File: src/rtl/seg_pkg.sv
// Shared types and constants for the 8-digit 7-segment scanner.
// Holds the FSM state enum and the active-high hex segment table.
package seg_pkg;

  typedef enum logic {
    LOAD,
    SCAN
  } state_e;

  localparam logic [6:0] SEG_BLANK_AH = 7'h00;

  // Segment order {g,f,e,d,c,b,a}, active-high.
  localparam logic [6:0] HEX_SEG [16] = '{
    7'h3F, 7'h06, 7'h5B, 7'h4F,
    7'h66, 7'h6D, 7'h7D, 7'h07,
    7'h7F, 7'h6F, 7'h77, 7'h7C,
    7'h39, 7'h5E, 7'h79, 7'h71
  };

endpackage

File: src/rtl/seg_display_scan_if.sv
// Display bus between the CPU display outputs and the scanner.
// master: drives value/pc/show_pc; slave: drives an/seg/dp/frame_done.
interface seg_display_scan_if;
  logic [31:0] value_in;
  logic [14:0] pc_in;
  logic        show_pc;
  logic [7:0]  an;
  logic [6:0]  seg;
  logic        dp;
  logic        frame_done;

  modport master (
    output value_in, pc_in, show_pc,
    input  an, seg, dp, frame_done
  );

  modport slave (
    input  value_in, pc_in, show_pc,
    output an, seg, dp, frame_done
  );
endinterface

File: src/rtl/seg_display_scan_hex_to_seg7.sv
// Combinational nibble to active-high 7-segment pattern.
// Ports: nib (4-bit hex digit), seg_ah (pattern {g,f,e,d,c,b,a}).
module hex_to_seg7
  import seg_pkg::*;
(
  input  logic [3:0] nib,
  output logic [6:0] seg_ah
);

  assign seg_ah = HEX_SEG[nib];

endmodule

File: src/rtl/seg_display_scan.sv
// Multiplexed 8-digit 7-segment scanner with per-frame snapshot.
// Ports: clk, rst (async high), io (slave: value/pc/show_pc in, an/seg/dp/frame_done out).
module seg_display_scan
  import seg_pkg::*;
#(
  parameter int CLK_DIV        = 50000,
  parameter int DIGITS         = 8,
  parameter int SEG_ACTIVE_LOW = 1,
  parameter int LZ_BLANK       = 1
) (
  input  logic               clk,
  input  logic               rst,
  seg_display_scan_if.slave  io
);

  localparam int PW = (CLK_DIV > 1) ? $clog2(CLK_DIV) : 1;
  localparam logic [PW-1:0] PRESC_MAX = PW'(CLK_DIV - 1);
  localparam logic [2:0] LAST = 3'(DIGITS - 1);
  localparam logic AL = (SEG_ACTIVE_LOW != 0);
  localparam logic [6:0] SEG_OFF = AL ? ~SEG_BLANK_AH : SEG_BLANK_AH;
  localparam logic DP_OFF = AL;

  state_e        state_q, state_d;
  logic [PW-1:0] presc_q, presc_d;
  logic [2:0]    idx_q, idx_d;
  logic [31:0]   snap_q, snap_d;
  logic          src_pc_q, src_pc_d;
  logic [7:0]    an_q, an_d;
  logic [6:0]    seg_q, seg_d;
  logic          dp_q, dp_d;
  logic          fd_q, fd_d;

  logic [3:0]  nib;
  logic [6:0]  seg_ah;
  logic [6:0]  seg_lit;
  logic [2:0]  msd;
  logic        blank;
  logic        dp_on;
  logic [31:0] cap;

  assign nib = snap_q[{idx_q, 2'b00} +: 4];

  hex_to_seg7 u_hex (
    .nib    (nib),
    .seg_ah (seg_ah)
  );

  // Highest nonzero nibble; 0 when the whole snapshot is zero.
  always_comb begin
    msd = 3'd0;
    for (int i = 1; i < 8; i++) begin
      if (snap_q[4*i +: 4] != 4'h0) msd = 3'(i);
    end
  end

  assign blank   = (LZ_BLANK != 0) && (idx_q > msd);
  assign seg_lit = blank ? SEG_BLANK_AH : seg_ah;
  assign dp_on   = (idx_q == 3'd0) && src_pc_q;
  assign cap     = io.show_pc ? {17'b0, io.pc_in} : io.value_in;

  always_comb begin
    state_d  = state_q;
    presc_d  = presc_q;
    idx_d    = idx_q;
    snap_d   = snap_q;
    src_pc_d = src_pc_q;
    an_d     = 8'hFF;
    seg_d    = SEG_OFF;
    dp_d     = DP_OFF;
    fd_d     = 1'b0;
    unique case (state_q)
      LOAD: begin
        snap_d   = cap;
        src_pc_d = io.show_pc;
        idx_d    = 3'd0;
        presc_d  = '0;
        state_d  = SCAN;
      end
      SCAN: begin
        an_d  = ~(8'b1 << idx_q);
        seg_d = AL ? ~seg_lit : seg_lit;
        dp_d  = dp_on ^ DP_OFF;
        if (presc_q == PRESC_MAX) begin
          presc_d = '0;
          if (idx_q != LAST) begin
            idx_d = idx_q + 3'd1;
          end else begin
            // Recapture at the boundary so frames run back to back.
            idx_d    = 3'd0;
            fd_d     = 1'b1;
            snap_d   = cap;
            src_pc_d = io.show_pc;
          end
        end else begin
          presc_d = presc_q + 1'b1;
        end
      end
      default: state_d = LOAD;
    endcase
  end

  always_ff @(posedge clk or posedge rst) begin
    if (rst) begin
      state_q  <= LOAD;
      presc_q  <= '0;
      idx_q    <= 3'd0;
      snap_q   <= '0;
      src_pc_q <= 1'b0;
      an_q     <= 8'hFF;
      seg_q    <= SEG_OFF;
      dp_q     <= DP_OFF;
      fd_q     <= 1'b0;
    end else begin
      state_q  <= state_d;
      presc_q  <= presc_d;
      idx_q    <= idx_d;
      snap_q   <= snap_d;
      src_pc_q <= src_pc_d;
      an_q     <= an_d;
      seg_q    <= seg_d;
      dp_q     <= dp_d;
      fd_q     <= fd_d;
    end
  end

  assign io.an         = an_q;
  assign io.seg        = seg_q;
  assign io.dp         = dp_q;
  assign io.frame_done = fd_q;

endmodule
File: src/flat_wrapper.sv
// flat-port wrapper written by rule: the top's interface ports become plain ports
module seg_display_scan_flat import seg_pkg::*;
#(
  parameter int CLK_DIV        = 50000,
  parameter int DIGITS         = 8,
  parameter int SEG_ACTIVE_LOW = 1,
  parameter int LZ_BLANK       = 1
)
  (clk, rst, io_value_in, io_pc_in, io_show_pc, io_an, io_seg, io_dp, io_frame_done);
  seg_display_scan_if io_i ();
  input  logic clk;
  input  logic rst;
  input wire logic [$bits(io_i.value_in)-1:0] io_value_in;
  input wire logic [$bits(io_i.pc_in)-1:0] io_pc_in;
  input wire logic [$bits(io_i.show_pc)-1:0] io_show_pc;
  output wire logic [$bits(io_i.an)-1:0] io_an;
  output wire logic [$bits(io_i.seg)-1:0] io_seg;
  output wire logic [$bits(io_i.dp)-1:0] io_dp;
  output wire logic [$bits(io_i.frame_done)-1:0] io_frame_done;
  assign io_i.value_in = io_value_in;
  assign io_i.pc_in = io_pc_in;
  assign io_i.show_pc = io_show_pc;
  assign io_an = io_i.an;
  assign io_seg = io_i.seg;
  assign io_dp = io_i.dp;
  assign io_frame_done = io_i.frame_done;
  seg_display_scan #(.CLK_DIV(CLK_DIV), .DIGITS(DIGITS), .SEG_ACTIVE_LOW(SEG_ACTIVE_LOW), .LZ_BLANK(LZ_BLANK)) u_core (.clk(clk), .rst(rst), .io(io_i));
endmodule
File: config.mk
export PLATFORM = asap7
export DESIGN_NAME = seg_display_scan_flat
export DESIGN_NICKNAME = d
export VERILOG_FILES = /design/src/rtl/seg_pkg.sv /design/src/rtl/seg_display_scan_if.sv /design/src/rtl/seg_display_scan_hex_to_seg7.sv /design/src/rtl/seg_display_scan.sv /design/src/flat_wrapper.sv
export SDC_FILE = /design/constraint.sdc
export NUM_CORES = 1
export LEC_CHECK = 0
export BUFFER_PORTS_ARGS = -buffer_cell BUFx2_ASAP7_75t_R
export CAP_MARGIN = 20
export CORE_MARGIN = 0.5
export CORE_UTILIZATION = 58
export CORNER = TC
export DETAILED_ROUTE_END_ITERATION = 16
export GPL_TIMING_DRIVEN = 0
export PLACE_DENSITY_LB_ADDON = 0.12
export SYNTH_ARGS = -nofsm -noshare
export SYNTH_HDL_FRONTEND = slang
export SYNTH_HIERARCHICAL = 1
export SYNTH_MINIMUM_KEEP_SIZE = 0
export SYNTH_SLANG_ARGS = --single-unit
export TNS_END_PERCENT = 20
File: constraint.sdc
# times in ps, capacitances in fF
create_clock -name clk -period 530 [get_ports clk]
set_clock_uncertainty 5 [all_clocks]
set_input_delay 159 -clock clk [delete_from_list [all_inputs] [get_ports clk]]
set_output_delay 159 -clock clk [all_outputs]
set_load 5 [all_outputs]
=== Word-level counts from Yosys, hierarchy flattened ===
Memories as Yosys holds them, arrays and structs flattened.
Cells that the tools add are included.

* Flip-flop bits (word level): 70
* Bits in read-only memories: 112
* Bits of input ports: 50
* Memories: 1

{| class="wikitable"
|+ Memories
! memory !! words !! bits a word !! read ports !! clocked after memory_dff !! write ports !! RTL line !! text
|-
| (name not given) || 16 || 7 || 1 || 0 || 0 || seg_display_scan_hex_to_seg7.sv:10 || <nowiki>assign seg_ah = HEX_SEG[nib];</nowiki>
|}

* Add/subtract/negate cells: 2
* Order comparisons: 2
* Equality and inequality tests: 4
* Shift operators: 2
* Multiplexer cells: 28
* Bitwise operators: 5
* Reductions and logical operators: 10

{| class="wikitable"
|+ Operators by type and width
! cell !! count
|-
| $mux W32 || 3
|-
| $pmux W32 S2 || 1
|-
| $pmux W16 S2 || 1
|-
| $shiftx A32 B6 Y4 || 1
|-
| $mux W7 || 4
|-
| $reduce_bool A4 Y1 || 7
|-
| $mux W3 || 8
|-
| $add A16 B1 Y16 const B || 1
|-
| $eq A16 B16 Y1 const B || 1
|-
| $mux W16 || 1
|-
| $mux W8 || 1
|-
| $not A8 Y8 || 1
|-
| $shl A1 B3 Y8 const A || 1
|-
| $mux W1 || 7
|-
| $not A7 Y7 || 1
|-
| $pmux W3 S2 || 1
|-
| $ge A5 B5 Y1 const B || 1
|-
| $not A4 Y5 || 1
|-
| $ne A2 B2 Y1 const B || 2
|-
| $add A3 B1 Y3 const B || 1
|-
| $gt A3 B3 Y1 || 1
|-
| $logic_not A3 Y1 || 1
|-
| $ne A3 B3 Y1 const B || 1
|-
| $not A1 Y1 || 2
|-
| other kinds (3) || 3
|}

=== Longest topological paths before layout ===
Gate-level depths: netlist (run 1).

* Depth in word-level cells: 12
* Gate-level depth with buffers: 12
* Mapped depth without buffers: 9

=== Hierarchy ===
Netlist (run 1), hierarchy kept.

{| class="wikitable"
|+ By module, submodules not included
! module !! instances !! cells an instance !! area each (µm²)
|-
| seg_display_scan || 1 || 369 || 54.310
|-
| hex_to_seg7 || 1 || 36 || 3.543
|}

=== Least setup slack after synthesis (run 1) ===
No wires, ideal clock.

* Kind: register -> register
* Start point: reg u_core.idx_q[1]
* End point: reg u_core.seg_q[1], in the netlist u_core/io.seg[1]
* Data arrival time: 356.8 ps
* Setup slack: 148.8 ps
* Stages on the path, launching flop included: 13
* Buffers on the path: 3
* Cell sequence: DFFASRHQNx1 BUFx2 BUFx2 NAND2x1 OA211x2 AOI211x1 AOI21x1 BUFx6f INVx1 OR3x1 OA211x2 INVx1 AO21x1

* Longest elaborated chain between the ends: 8

{| class="wikitable"
|+ Ends and longest elaborated chain
! element !! RTL line !! text
|-
| from (decl) || seg_display_scan.sv:25 || <nowiki>logic [2:0] idx_q, idx_d;</nowiki>
|-
| from (signal assigned) || seg_display_scan.sv:116 || <nowiki>idx_q <= idx_d;</nowiki>
|-
| $shiftx A32 B6 Y4 || seg_display_scan.sv:41 || <nowiki>assign nib = snap_q[{idx_q, 2'b00} +: 4];</nowiki>
|-
| named net u_core.nib[3] || seg_display_scan.sv:33 || <nowiki>logic [3:0] nib;</nowiki>
|-
| $not A4 Y5 (not written as such) || seg_display_scan_hex_to_seg7.sv:10 ||
|-
| $mem_v2 Z16 W7 || -- ||
|-
| $mux W7 (not written as such) (2 in a row) || seg_display_scan_hex_to_seg7.sv:10 ||
|-
| named net u_core.seg_ah[1] || seg_display_scan.sv:34 || <nowiki>logic [6:0] seg_ah;</nowiki>
|-
| $mux W7 || seg_display_scan.sv:57 || <nowiki>assign seg_lit = blank ? SEG_BLANK_AH : seg_ah;</nowiki>
|-
| $not A7 Y7 || seg_display_scan.sv:81 || <nowiki>seg_d = AL ? ~seg_lit : seg_lit;</nowiki>
|-
| $mux W7 || seg_display_scan.sv:71 || <nowiki>unique case (state_q)</nowiki>
|-
| named net u_core.seg_d[1] || seg_display_scan.sv:29 || <nowiki>logic [6:0] seg_q, seg_d;</nowiki>
|-
| to (signal assigned) || seg_display_scan.sv:120 || <nowiki>seg_q <= seg_d;</nowiki>
|-
| to (decl) || seg_display_scan.sv:29 ||
|}

The timed path passes the listed nets, and every way through them passes these cells. The select of a mux whose other input is x is not followed.
A chain may end at the register's enable or synchronous reset.

=== Worst setup path in the final report (run 1) ===
Same ends and word-level chain as after synthesis.

==> impl_metrics.toml, run 1 <==
[outcome]
outcome = "completed"

[global_route]
grt.total_usage = 0.115
grt_pass1_vias = 4047
grt_max_degree = 30
grt_first_pass_wirelength_um = 1790
grt-ovfl-total = 0

[final_layout]
layout.nets = 604
final_common_cell = "BUFx2"
fin_util = 0.722
final_cell_mix = "BUFx2, TIEHIx1, DFFASRHQNx1"
n_antenna_cell = 0
syn2layout_area_growth_pct = 20.6
drive_above_1_share = 0.362

[worst_setup_path]
worstPathArrival_ps = 471
worst-setup-path-type = "reg -> reg"
reg2reg_to = "u_core/io.seg[1]"
startpoint_type = "flip-flop"
crit_required_ps = 573
r2r-start = "u_core/idx_q[1]"
rr_worst_depth = 12
end_kind = "flip-flop"
reg2reg_slack_ps = 102
worstPathMaxFanout = 10

[detailed_routing]
wl_per_cell_um = 1.76
wl_m3_um = 593
wl_m4_um = 117
vias = 4284
wirelength_um = 1110
first_iter_violations = 133
postRouteAntennaNets = 0
drcViolationCount = 0
firstDrtPassIters = 4
m2_length_um = 370
vias_per_cell = 6.80
top_layer = "M5"

[die]
die_y_um = 11.0
start_util = 0.599
die_w_um = 11.0
core-area_um2 = 96.6
rows = 36
die-area_um2 = 121
pin_count = 67

[clocking]
cts-root-buf = "BUFx2"
clkTransAtPathRegs_ps = 38
cts-hold-fix-buffers = 0
clock_latency_ps = 66
clock_sinks = 70
cts_resized = 0
cts_max_level = 3
numCtsBuffers = 9
cts_setup_buffers = 0
clk_path_buf_depth = 2
cts_tree = "done"

[yosys]
ys_seq_area_frac = 0.459
yosysWarnings = 34
synth-main-ff-cell = "DFFASRHQNx1"
yosys.cell_types.count = 38
syn_inst = 405
syn_avg_cell_area_um2 = 0.143
yosysTopAreaCell = "DFFASRHQNx1"
syn_area_um2 = 57.9
synth_top_area_frac = 0.459
ys_ff_latch = 70
synth-async-reset-ratio = 1.00
synthTopCellsByArea = "DFFASRHQNx1, NAND2x1, AO21x1, INVx1, AND2x2"

[timing]
worst_slew_pin_slew_ps = 119
period_share = 0.807
report.final.hold_viol_count = 0
max_freq_ghz = 2.34
period_needed_ps = 428
finalSetupViolCount = 0
report.final.slew_viol_count = 0
max_slew_margin = 0.629
rsz0062_at_grt = "false"

[run]
max_cap_violations = 0

[power]
power_density_nw_per_um2 = 4300
power_leakage_uw = 0.0477
peakVddDrop_mv = 1.64
total_power_uw = 300

[hold_path]
hp-class = "reg -> reg"
worstHoldStart = "u_core/src_pc_q"
hold_path_end = "u_core/src_pc_q"
hold_path_depth = 1

[placement]
port-buffer-count = 66
dp_hpwl_um = 854
gp_congestion = 0.562
-- metrics by stage --
| step | setup slack, ps | TNS (ps) | hold WS (ps) | cell area [um2] | std cells |
|---|---|---|---|---|---|
| 6_report | 102 | 0 | 51.3 | 69.8 | 630 |
| 5_1_grt | 88.4 | 0 | 55.5 | 69.8 | 630 |
| 4_1_cts | 105 | 0 | 51.9 | 69.8 | 630 |
| 3_5_place_dp | 116 | 0 | 54.1 | 68.5 | 615 |
| 3_3_place_gp | -10.4 | -127 | 52.7 | 67.8 | 613 |
| 2_1_floorplan | 72.3 | 0 | 50.4 | 60.9 | 475 |
-- where the power goes --
| group | switching [uW] | internal [uW] |
|---|---|---|
| Combinational | 39.6 | 38.9 |
| Clock | 57.8 | 29.3 |
| Sequential | 8.40 | 126 |
| Total | 106 | 194 |
-- worst max-delay path by stage --
stage                         start          endpoint  slack, ps  cells past startpoint
floorplan                       rst   u_core/io.an[0]         72                      1
CTS                 u_core/idx_q[1]  u_core/io.seg[1]        105                     12
global placement                rst   u_core/io.an[5]        -10                      2
detailed placement  u_core/idx_q[1]  u_core/io.seg[1]        116                     12
finish              u_core/idx_q[1]  u_core/io.seg[1]        102                     12
global route        u_core/idx_q[1]  u_core/io.seg[1]         88                     12
-- cell type report --
type,count,area [um2]
fillers,517,26.8
flip-flops and latches,70,26.5
multi-input cells,252,26.4
repair buffers,68,5.45
tie cells,71,3.11
inverters,59,2.62
plain buffers,23,2.27
well taps,72,2.10
clock buffers,10,0.860
clock inverters,5,0.408
-- synthesized netlist by cell type, types with 7 or more instances --
cell type and instances:
INVx1 57, OAI21x1 8, AO21x1 31, OA21x2 7, OR2x2 7, OR4x1 14, AO22x2 14, OA22x2 15
BUFx2 12, AND3x1 14, DFFASRHQNx1 70, OA211x2 14, AND4x1 7, BUFx6f 7, OR3x1 21, NAND2x1 38
AND2x2 26
-- critical path: stages (launching register included) --
cell and delay [ps]:
DFFASRHQNx1 82, BUFx2 44, BUFx2 42, NAND2x1 21, OA211x2 30, AOI211x1 15, AOI21x1 29, BUFx6f 27
INVx1 18, OR3x1 31, OA211x2 35, INVx1 9, AO21x1 16
-- kinds of logic after synthesis --
family                     Yosys count  share of synthesized area
DFF                                 70                      0.459
buffers and inverters               82                     0.0844
and+or+nand+nor                    139                      0.219
xor gates and xnor gates             4                     0.0111
adders and majority gates            1                    0.00227
AOI/OAI and AO/OA                  108                      0.224
other                                1                   0.000756
-- registers in the layout (all words and copies together), names as in the netlist --
name                  cells
u_core/src_pc_q           1
u_core/io.seg             7
u_core/snap_q            32
u_core/io.an              8
u_core/io.dp              1
u_core/state_q            1
u_core/io.frame_done      1
u_core/presc_q           16
u_core/idx_q              3
-- layer usage --
metal | vias up | global-route usage
M6 | 0 | 0
M5 | 0 | 0.0356
M7 | - | 0
M4 | 48 | 0.0212
M3 | 336 | 0.243
M1 | 1626 | -
M2 | 2274 | 0.262
No activity file was read; power rests on OpenSTA's default activity.
==> run 2, diff against run 1 <==
--- a/config.mk
+++ b/config.mk
@@ -8,7 +8,7 @@
 export BUFFER_PORTS_ARGS = -buffer_cell BUFx2_ASAP7_75t_R
 export CAP_MARGIN = 20
 export CORE_MARGIN = 0.5
-export CORE_UTILIZATION = 58
+export CORE_UTILIZATION = 52
 export CORNER = TC
 export DETAILED_ROUTE_END_ITERATION = 16
 export GPL_TIMING_DRIVEN = 0
==> constraint.sdc (replaced) <==
# times in ps, capacitances in fF
create_clock -name clk -period 340 [get_ports clk]
set_clock_uncertainty 5 [all_clocks]
set_input_delay 102 -clock clk [delete_from_list [all_inputs] [get_ports clk]]
set_output_delay 102 -clock clk [all_outputs]
set_load 5 [all_outputs]
==> run 2 against run 1 <==
The run now ends with setup timing unresolved. Sequential power is 56% higher. Total power up 63%. Wire length grew 0.54%. Fmax up 18%. Clock power up 78%. Die area rose by 10%. Combinational power rose by 58%. Via count down 1.1%. Global-route usage down 0.68 points. Largest cell class unchanged.
==> impl_metrics.toml, run 2 (synthesis results as in run 1) <==
[outcome]
outcome = "finished, violations left"
violations = "setup timing"

[clocking]
clock_sinks = 70
cts_max_level = 3
numCtsBuffers = 9
cts-root-buf = "BUFx2"
clk_path_buf_depth = 2
clkTransAtPathRegs_ps = 39
cts_tree = "done"
cts-hold-fix-buffers = 0
clock_latency_ps = 69

[detailed_routing]
wirelength_um = 1110
drcViolationCount = 0
vias = 4235
firstDrtPassIters = 4
postRouteAntennaNets = 0
vias_per_cell = 6.55
m2_length_um = 403
first_iter_violations = 95
wl_m4_um = 109
wl_per_cell_um = 1.72
wl_m3_um = 572

[worst_setup_path]
worstPathArrival_ps = 408
worst-setup-path-type = "reg -> reg"
slowest_stage = "DFFASRHQNx1"
r2r-start = "u_core/idx_q[1]"
reg2reg_slack_ps = -22
rr_worst_depth = 12
crit_chain = "BUFx6f > BUFx12f > NAND2x2 > OA211x2 > AOI211x1 > AOI21x1 > BUFx6f > BUFx6f > OA211x2 > OR3x1 > INVx1 > AO21x1"
crit_required_ps = 386
crit_family = "compound AO/OA/AOI/OAI gates"
reg2reg_to = "u_core/io.seg[3]"
worstPathMaxFanout = 10
startpoint_type = "flip-flop"
cpMostUsedCell = "BUFx6f"
worst-path-buf-inv = 5
end_kind = "flip-flop"
cp_slowest_stage_delay_ps = 75

[placement]
dp_slack_ps = -69.9
port-buffer-count = 66
gp_congestion = 0.580
dp_hpwl_um = 837

[final_layout]
final_common_cell = "BUFx2"
largest_reg_flops = 32
fillers = 571
n_antenna_cell = 0
drive_above_1_share = 0.385
final_cell_mix = "BUFx2, TIEHIx1, DFFASRHQNx1"
layout.nets = 616
syn2layout_area_growth_pct = 24.2
largest-register = "u_core/snap_q"

[timing]
report.final.slew_viol_count = 0
max_freq_ghz = 2.76
rsz0062_at_grt = "true"
max_slew_margin = 0.724
period_needed_ps = 362
period_share = 1.06
worst_slew_pin_slew_ps = 88.2
tns_ps = -99.5
report.final.hold_viol_count = 0
layout_setup_ws_ps = -21.9
finalSetupViolCount = 6

[global_route]
grt_pass1_vias = 3974
grt_first_pass_wirelength_um = 1850
grt.total_usage = 0.108
grt_max_degree = 29
grt-ovfl-total = 0

[hold_path]
hold_path_end = "u_core/snap_q[15]"
hp-class = "in -> reg"
worstHoldStart = "io_value_in[15]"
hold_path_depth = 2

[die]
die_y_um = 11.5
start_util = 0.538
die_w_um = 11.5
rows = 38
die-area_um2 = 133
pin_count = 67
core-area_um2 = 107

[power]
peakVddDrop_mv = 4.06
power_leakage_uw = 0.0523
power_density_nw_per_um2 = 6790

[run]
max_cap_violations = 0
## run 2: per-layer routing
metal | share of wire | track usage | vias up
M1 | - | - | 1651
M2 | 0.36 | 0.249 | 2281
M3 | 0.51 | 0.214 | 262
M4 | 0.098 | 0.0393 | 41
M5 | 0.024 | 0.0298 | 0
M6 | 0 | 0 | 0
M7 | 0 | 0 | -
## run 2: layout make-up
class	count	area (um2)	share of cell area
buffer	22	2.60	0.0361
clock buffer	12	1.24	0.0172
clock inverter	4	0.321	0.00446
inverter	59	2.71	0.0377
multi-input combinational	252	26.5	0.369
sequential	70	26.5	0.369
tap	76	2.22	0.0308
tie	71	3.11	0.0432
timing repair buffer	81	6.65	0.0925
## run 2: how the worst max path moves through the flow
| stage | cells past startpoint | slack [ps] | end | startpoint |
|---|---|---|---|---|
| floorplan | 12 | -41 | u_core/io.seg[1] | u_core/idx_q[1] |
| global placement | 12 | -66 | u_core/io.seg[1] | u_core/idx_q[1] |
| detailed placement | 12 | -70 | u_core/io.seg[1] | u_core/idx_q[1] |
| CTS | 12 | -20 | u_core/io.seg[3] | u_core/idx_q[1] |
| global route | 12 | -29 | u_core/io.seg[3] | u_core/idx_q[1] |
| finish | 12 | -22 | u_core/io.seg[3] | u_core/idx_q[1] |
## run 2: through the flow
| step | instances | hold WS [ps] | area [um2] | total power, uW | utilization |
|---|---|---|---|---|---|
| floorplan | 475 | 50.4 | 60.9 | 308 | - |
| global placement | 617 | 53.1 | 68.0 | 333 | 0.632 |
| detailed placement | 619 | 54.5 | 68.6 | 337 | 0.638 |
| CTS | 646 | 36.6 | 71.7 | 490 | 0.667 |
| global route | 647 | 31.8 | 71.9 | 506 | 0.669 |
| finish | 647 | 39.4 | 71.9 | 488 | 0.669 |
## run 2: what timing repair did
item / in CTS / in global routing
setup buffers: 11 / 1
endpoints found under the hold margin: 0 / 0
pin swaps: 5 / 1
gates resized for setup: 22 / 1
cloned: 1 / 0
endpoints found under the setup margin: 7 / 7
## run 2: report_power, final
group,internal [uW],switching (uW)
clock,65.9,89.2
sequential,196,12.9
combinational,62.3,62.1
total,324,164
